<file path="src/rtl/pc_unit.sv">
// -----------------------------------------------------------------------------
// pc_unit - program-counter unit for the piRISC core.
//
// Holds the architectural PC and selects the next PC for sequential, branch,
// JAL, JALR, trap and MRET flows. Control-flow targets that break instruction
// alignment are redirected to the trap vector, with the faulting PC saved in
// EPC. A retire counter counts every non-trap PC update.
//
// Ports:
//   clk           in   rising-edge clock
//   rst           in   synchronous, active-high reset
//   stall         in   hold PC, EPC and retire counter this cycle
//   pc_select     in   next-PC mode (SEQ/BRANCH/JAL/JALR/MRET, 101-111 = SEQ)
//   branch_taken  in   branch comparison result, BRANCH mode only
//   immgen_in     in   sign-extended immediate
//   alu_in        in   ALU result (rs1+imm for JALR)
//   trap_req      in   trap request; wins over stall and misalignment
//   trap_vector   in   trap handler base, low two bits ignored
//   pc_value      out  current PC (registered)
//   link_addr     out  pc_value+4, combinational return address
//   epc           out  PC saved on the last trap (registered)
//   misaligned    out  one-cycle pulse when a misaligned target was trapped
//   retire_count  out  count of non-trap PC updates, wraps (registered)
// -----------------------------------------------------------------------------
module pc_unit #(
  parameter int                DWIDTH       = 32,
  parameter logic [DWIDTH-1:0] RESET_VECTOR = '0,
  parameter int                IALIGN       = 32,
  parameter int                CNT_WIDTH    = 32
) (
  input  logic                 clk,
  input  logic                 rst,
  input  logic                 stall,
  input  logic [2:0]           pc_select,
  input  logic                 branch_taken,
  input  logic [DWIDTH-1:0]    immgen_in,
  input  logic [DWIDTH-1:0]    alu_in,
  input  logic                 trap_req,
  input  logic [DWIDTH-1:0]    trap_vector,
  output logic [DWIDTH-1:0]    pc_value,
  output logic [DWIDTH-1:0]    link_addr,
  output logic [DWIDTH-1:0]    epc,
  output logic                 misaligned,
  output logic [CNT_WIDTH-1:0] retire_count
);

  // Next-PC mode encoding; 101-111 fall through to SEQ.
  localparam logic [2:0] SEL_SEQ    = 3'b000;
  localparam logic [2:0] SEL_BRANCH = 3'b001;
  localparam logic [2:0] SEL_JAL    = 3'b010;
  localparam logic [2:0] SEL_JALR   = 3'b011;
  localparam logic [2:0] SEL_MRET   = 3'b100;

  localparam logic [DWIDTH-1:0] PC_STEP = DWIDTH'(4);

  logic [DWIDTH-1:0]    r_pc;
  logic [DWIDTH-1:0]    r_epc;
  logic                 r_misaligned;
  logic [CNT_WIDTH-1:0] r_retire_count;

  logic [DWIDTH-1:0]    w_pc_plus4;
  logic [DWIDTH-1:0]    w_pc_plus_imm;
  logic [DWIDTH-1:0]    w_target;
  logic [DWIDTH-1:0]    w_trap_target;
  logic                 w_target_misaligned;

  // All sums wrap modulo 2^DWIDTH; a negative immediate simply subtracts.
  assign w_pc_plus4    = r_pc + PC_STEP;
  assign w_pc_plus_imm = r_pc + immgen_in;

  // The handler entry is always word aligned regardless of IALIGN.
  assign w_trap_target = trap_vector & ~DWIDTH'(3);

  // NOTE: every output of a combinational block gets a default before the
  // case, so no path leaves it unassigned and no latch is inferred.
  always_comb begin
    w_target = w_pc_plus4;
    unique case (pc_select)
      SEL_SEQ:    w_target = w_pc_plus4;
      SEL_BRANCH: w_target = branch_taken ? w_pc_plus_imm : w_pc_plus4;
      SEL_JAL:    w_target = w_pc_plus_imm;
      // JALR clears bit 0 before the alignment check sees the address.
      SEL_JALR:   w_target = alu_in & ~DWIDTH'(1);
      SEL_MRET:   w_target = r_epc;
      default:    w_target = w_pc_plus4;
    endcase
  end

  // Alignment rule depends on whether compressed instructions exist.
  generate
    if (IALIGN == 16) begin : g_align16
      assign w_target_misaligned = w_target[0];
    end else begin : g_align32
      assign w_target_misaligned = |w_target[1:0];
    end
  endgenerate

  // Priority: rst > trap_req > stall > misaligned target > normal update.
  // Checking stall ahead of misalignment is equivalent to the architectural
  // ordering because a misaligned target is never evaluated while stalled.
  // NOTE: state is updated with non-blocking assignments so every register
  // samples pre-edge values (epc captures the old PC, not the new one).
  // NOTE: reset is synchronous and covers every register explicitly; there is
  // no storage array here that would be left out of reset.
  always_ff @(posedge clk) begin
    if (rst) begin
      r_pc           <= RESET_VECTOR;
      r_epc          <= '0;
      r_misaligned   <= 1'b0;
      r_retire_count <= '0;
    end else if (trap_req) begin
      r_pc           <= w_trap_target;
      r_epc          <= r_pc;
      r_misaligned   <= 1'b0;
      r_retire_count <= r_retire_count;
    end else if (stall) begin
      r_pc           <= r_pc;
      r_epc          <= r_epc;
      r_misaligned   <= 1'b0;
      r_retire_count <= r_retire_count;
    end else if (w_target_misaligned) begin
      // epc records the PC of the faulting control-flow instruction.
      r_pc           <= w_trap_target;
      r_epc          <= r_pc;
      r_misaligned   <= 1'b1;
      r_retire_count <= r_retire_count;
    end else begin
      r_pc           <= w_target;
      r_epc          <= r_epc;
      r_misaligned   <= 1'b0;
      r_retire_count <= r_retire_count + CNT_WIDTH'(1);
    end
  end

  assign pc_value     = r_pc;
  assign link_addr    = w_pc_plus4;
  assign epc          = r_epc;
  assign misaligned   = r_misaligned;
  assign retire_count = r_retire_count;

endmodule

</file>
<file path="config.mk">
export PLATFORM = ihp-sg13g2
export DESIGN_NAME = pc_unit
export DESIGN_NICKNAME = d
export VERILOG_FILES = /design/src/rtl/pc_unit.sv
export SDC_FILE = /design/constraint.sdc
export NUM_CORES = 1
export LEC_CHECK = 0
export ABC_CLOCK_PERIOD_IN_PS = 1950
export BUFFER_PORTS_ARGS = -buffer_cell sg13g2_buf_2
export CAP_MARGIN = 20
export CORE_AREA = 30 30 204 207
export DETAILED_ROUTE_END_ITERATION = 12
export DIE_AREA = 0 0 234 237
export PLACE_DENSITY = 0.73
export SYNTH_ARGS = -nofsm -noshare
export SYNTH_HDL_FRONTEND = slang
export SYNTH_SLANG_ARGS = --single-unit
</file>
<file path="constraint.sdc">
create_clock -name clk -period 1.95 [get_ports clk]
set_input_delay 0.195 -clock clk [delete_from_list [all_inputs] [get_ports clk]]
set_output_delay 0.195 -clock clk [all_outputs]
set_load 0.1 [all_outputs]
</file>
# Word-level counts from Yosys, hierarchy flattened
# Index checks and enable logic that the tools add are counted.
[classes]
add_sub_neg = 3
eq_ne = 5
mux = 9
bitwise_logic = 3
n_reduce_logical = 6
[op_table]
columns = ["operator", "count"]
rows = [
  ["32-bit 2-to-1 mux", 7],
  ["32-bit case mux with 4 select lines", 1],
  ["32-bit by 1-bit adder with 32-bit output, second input constant", 1],
  ["32-bit by 3-bit adder with 32-bit output, second input constant", 1],
  ["32-bit adder", 1],
  ["3-bit by 2-bit == test with 1-bit output, second input constant", 2],
  ["2-bit OR reduction", 2],
  ["3-bit by 1-bit == test with 1-bit output, second input constant", 1],
  ["3-bit == test, second input constant", 1],
  ["1-bit inverter", 3],
  ["3-bit AND reduction", 1],
  ["3-bit OR reduction", 1],
  ["2-bit by 1-bit != test with 1-bit output, second input constant", 1],
  ["2-bit AND reduction", 1],
  ["2-bit nonzero test", 1],
  ["1-bit 2-to-1 mux", 1],
]
[totals]
ff_bits = 97
input_bits = 104
word_cells = 31

# Logic depth before layout (Yosys ltp)
[depth]
ltp_word = 7
depth_mapped = 15

# Least setup slack after synthesis
# No wires, ideal clock.
[synth_timing]
path_type = "register to register"
from = "register r_pc[2] (netlist: pc_value[2])"
to = "register r_pc[31] (netlist: pc_value[31])"
setup_time_ns = 0.143
arrival_time_ns = 3.097
setup_slack_ns = -1.290
path_stages_with_launch = 14
path_buffers = 3
period_less_slack_ns = 3.240
cell_sequence = "dfrbpq_1 -> buf_4 -> and4_1 -> buf_2 -> nand4_1 -> buf_4 -> nor4_2 -> nand4_1 -> nor2_2 -> nand3_1 -> nor2_2 -> xor2_1 -> a221oi_1 -> a221oi_1"
[synth_between]
elab_chain_len = 6
[synth_lines]
columns = ["element", "line", "source"]
rows = [
  ["start: declaration", "56", "logic [DWIDTH-1:0] r_pc;"],
  ["start signal: assignment", "112", "r_pc <= w_trap_target;"],
  ["start signal: assignment", "117", "r_pc <= r_pc;"],
  ["start signal: assignment", "123", "r_pc <= w_trap_target;"],
  ["32-bit by 3-bit adder with 32-bit output *", "68", "assign w_pc_plus4 = r_pc + PC_STEP;"],
  ["net link_addr[31]", "41", "output logic [DWIDTH-1:0] link_addr,"],
  ["32-bit 2-to-1 mux", "80", "SEL_BRANCH: w_target = branch_taken ? w_pc_plus_imm : w_pc_plus4;"],
  ["32-bit case mux with 4 select lines *", "78", "unique case (pc_select)"],
  ["32-bit 2-to-1 mux *", "121", "end else if (w_target_misaligned) begin"],
  ["32-bit 2-to-1 mux *", "116", "end else if (stall) begin"],
  ["32-bit 2-to-1 mux *", "111", "end else if (trap_req) begin"],
]
# Mark *: on every way through the listed nets, which the timed path passes. The rest lies on a longest branch. The select of a mux whose other input is x is not followed.
# A chain may end at the register's enable or synchronous reset.

# Worst setup path in the final report
[layout_timing]
from = "register r_pc[3] (netlist: pc_value[3])"
to = "register r_pc[4] (netlist: pc_value[4])"
[layout_between]
elab_chain_len = 6
[layout_lines]
columns = ["element", "line"]
rows = [
  ["32-bit by 3-bit adder with 32-bit output / 32-bit adder (equally long branches)", "68, 69"],
  ["32-bit 2-to-1 mux", "80"],
  ["32-bit case mux with 4 select lines *", "78"],
  ["32-bit 2-to-1 mux *", "121"],
  ["32-bit 2-to-1 mux *", "116"],
  ["32-bit 2-to-1 mux *", "111"],
]
# Mark *: on every way between the ends. The rest lies on a longest branch, timed or not. The select of a mux whose other input is x is not followed.

==> results.yml <==
yosys:
  yosys.area_share.simple_pct: 27.8
  syn_area_sq_um: 13700
  synth_largest_area_cell: "dfrbpq_1"
  synthTopCellsByCount: "150 x nand2_1, 99 x buf_1, 93 x dfrbpq_1, 86 x nor2_1, 85 x o21ai_1"
  yosysTopAreaCellShare_pct: 33.3
  synth_seq_cells: 93
  yosysMostFrequentCell: "nand2_1"
  ys_warn_count: 1
  synth_compound_area_share_pct: 20.3
  synth.distinct_cells: 34
  yosys-mux-area-fraction_pct: 0.265
  avgSynthCellArea_sq_um: 13.1
  synth-main-ff-cell: "dfrbpq_1"
  yosysSeqAreaShare_pct: 33.3
  synth_comb_area_leader: "simple AND/OR/NAND/NOR gates"
  synthTopCellsByArea: "dfrbpq_1 33%, nand2_1 8.0%, xnor2_1 5.9%"
  synth_xor_area_share_pct: 10.2
  syn-instance-count: 1047
die:
  num_io_pins: 233
  die_area_sq_um: 55500
  core_sq_um: 30200
  floorplan.initialDensity_pct: 45.3
  rows: 46
  die_width_um: 234
  die_h_um: 237
  nWellTaps: 0
timing:
  worst-slew-pin-transition_ns: 0.574
  max_slew_margin_pct: 77.1
  whs_ns: 0.0719
  fin_skew_ns: 0.00577
  setup_viol_count_final: 35
  post-route-period-util_pct: 114
  finalWorstSetupSlack_ns: -0.265
  slew_violations: 0
  rsz0062_at_grt: "true"
  fanout_violations: 1
  setup_tns_ns: -5.05
  period_needed_ns: 2.21
  hold_viol_final: 0
  fmax_mhz: 452
critical_path:
  cp.arrival_ns: 2.38
  worstPathCellList: "buf_2 > a22oi_1 > buf_1 > buf_1 > buf_1 > buf_1 > buf_1 > buf_1 > buf_1 > buf_1 > buf_1 > buf_1 > buf_1 > buf_1 > buf_1 > buf_1 > buf_1 > buf_1 > buf_1 > buf_1 > nor2_1 > xnor2_1 > a221oi_1 > a221oi_1"
  reg2reg_slack_ns: -0.26
  crit_type: "register to register"
  crit_fanout: 5
  crit_family: "buffers and inverters"
  start_kind: "register"
  crit_top_cell: "buf_1"
  cp-startpoint: "pc_value[3]"
  crit_required_ns: 2.12
  critPathSlowestCell: "dfrbpq_2"
  reg2reg_from: "pc_value[3]"
  end_kind: "register"
  max_stage_delay_ns: 0.19
  path_buf_inv: 19
routing:
  vias_per_cell: 5.98
  vias: 9383
  post_drt_wl_per_cell_um: 29.3
  drc: 0
  drt-pass1-iter-count: 5
  drt_iter0_drc: 626
  antenna_left: 0
  wirelength_um: 45900
global_route:
  grt_pass1_vias: 9010
  grt_pass1_wl_um: 66400
  antenna_found_initial: 0
  grt_max_degree: 17
  grtUsageTotal_pct: 10.7
  grt-ovfl-total: 0
clock_tree:
  clk_pin_slew_ns: 0.03
  cts_tree: "built"
  cts_made_buffers: 17
  cts_buffer_depth: 2
  clock-root-buffer: "buf_8"
  ctsHoldBuffers: 0
  cts_sinks: 93
  insertion_delay_ns: 0.31
  htreeDepth: 4
placed_design:
  place_hpwl_um: 37300
  portBuffers: 223
  place_congestion: 0.587
final_layout:
  seq_area_sq_um: 4610
  multiInputGateArea_sq_um: 8180
  layout.nets: 1660
  fill_cells: 1598
  drive_above_1_share_pct: 22.3
  area_delta_synth_final_pct: 42.4
  diodes: 0
hold_path:
  min_from: "trap_vector[3]"
  hp-class: "primary input to register"
pwr:
  clock_power_share_pct: 30.2
  p_int_w: 0.00461
  power.density_nw_per_um2: 335
  switchingPower_w: 0.00193
  power_leakage_nw: 797
  ir_drop_v: 0.00646
  p_sw_share_pct: 29.5
  pwr-share-comb_pct: 27.6
  seq_power_share_pct: 42.2
outcome:
  violations: "fanout limit, setup timing"
  status: "finished with violations"
job:
  max_cap_violations: 0
## final timing paths
check             depth (start not counted)           to
hold / removal                            3  pc_value[3]
setup / recovery                         24  pc_value[4]
hold reg to reg                           2      epc[15]
setup reg to reg                         24  pc_value[4]
## per-layer routing
metal,up-vias,share of wire [%],routed length [um],GRT usage [%]
Metal1,4634,-,-,-
Metal4,2,7.1,3250,0.855
Metal3,415,43,19800,16.3
Metal2,4332,50,22900,26.9
Metal5,-,0.011,5,0
## final cells by class
type	count	share of cell area, %
repair buffers	505	25.2
multi-input cells	801	42.0
tie cells	99	3.69
clock buffers	29	4.29
inverters	39	1.09
flip-flops and latches	93	23.6
clock inverters	3	0.0838
## cell usage in the layout, fill, tap and decap left out, drive strengths merged, types with 40 or more instances in the layout
cell	synthesis	layout
inv	39	42
tiehi	1	93
nor2	88	88
nand2	150	150
xor2	40	40
xnor2	56	56
o21ai	85	85
a21oi	80	80
buf	112	534
dfrbpq	93	93
a22oi	47	47
## sequential cells by signal (all words and copies together) (netlist names)
name          cells
retire_count     32
pc_value         30
misaligned        1
epc              30
## metrics by stage
step	cells	instance area [sq um]	power, W	setup slack [ns]	utilization [%]
after global placement	1460	17800	0.00447	-0.0960	59.0
after global routing	1569	19500	0.00676	-0.435	64.5
after CTS	1538	19100	0.00652	-0.340	63.3
after floorplan	1144	14500	0.00391	-1.01	-
after detailed placement	1460	17800	0.00449	-0.156	59.0
final	1569	19500	0.00653	-0.265	64.5
## logic make-up after synthesis
family	count (synthesis)
AOI/OAI and AO/OA	268
xor gates and xnor gates	96
buffers and inverters	151
DFF	93
muxes	2
other	2
and+or+nand+nor	435
## worst min-delay path, cell delays in order
cell and delay (ns):
buf_2 0.06, inv_1 0.03, a221oi_1 0.06
## power groups by stage
stage	sequential, W	combinational (W)	clock [W]
2_1_floorplan	0.00305	0.000858	0
3_3_place_gp	0.00278	0.00169	0
3_5_place_dp	0.00278	0.00170	0
4_1_cts	0.00276	0.00176	0.00200
5_1_grt	0.00277	0.00191	0.00208
6_report	0.00276	0.00181	0.00197
## what timing repair did
| item | CTS | global route |
|---|---|---|
| setup buffers | 47 | 35 |
| resized for setup | 21 | 30 |
| pin swaps | 32 | 58 |
| hold endpoints to repair | 0 | 0 |
| endpoints found under the setup margin | 27 | 49 |
(Power assumes the default switching activity.)
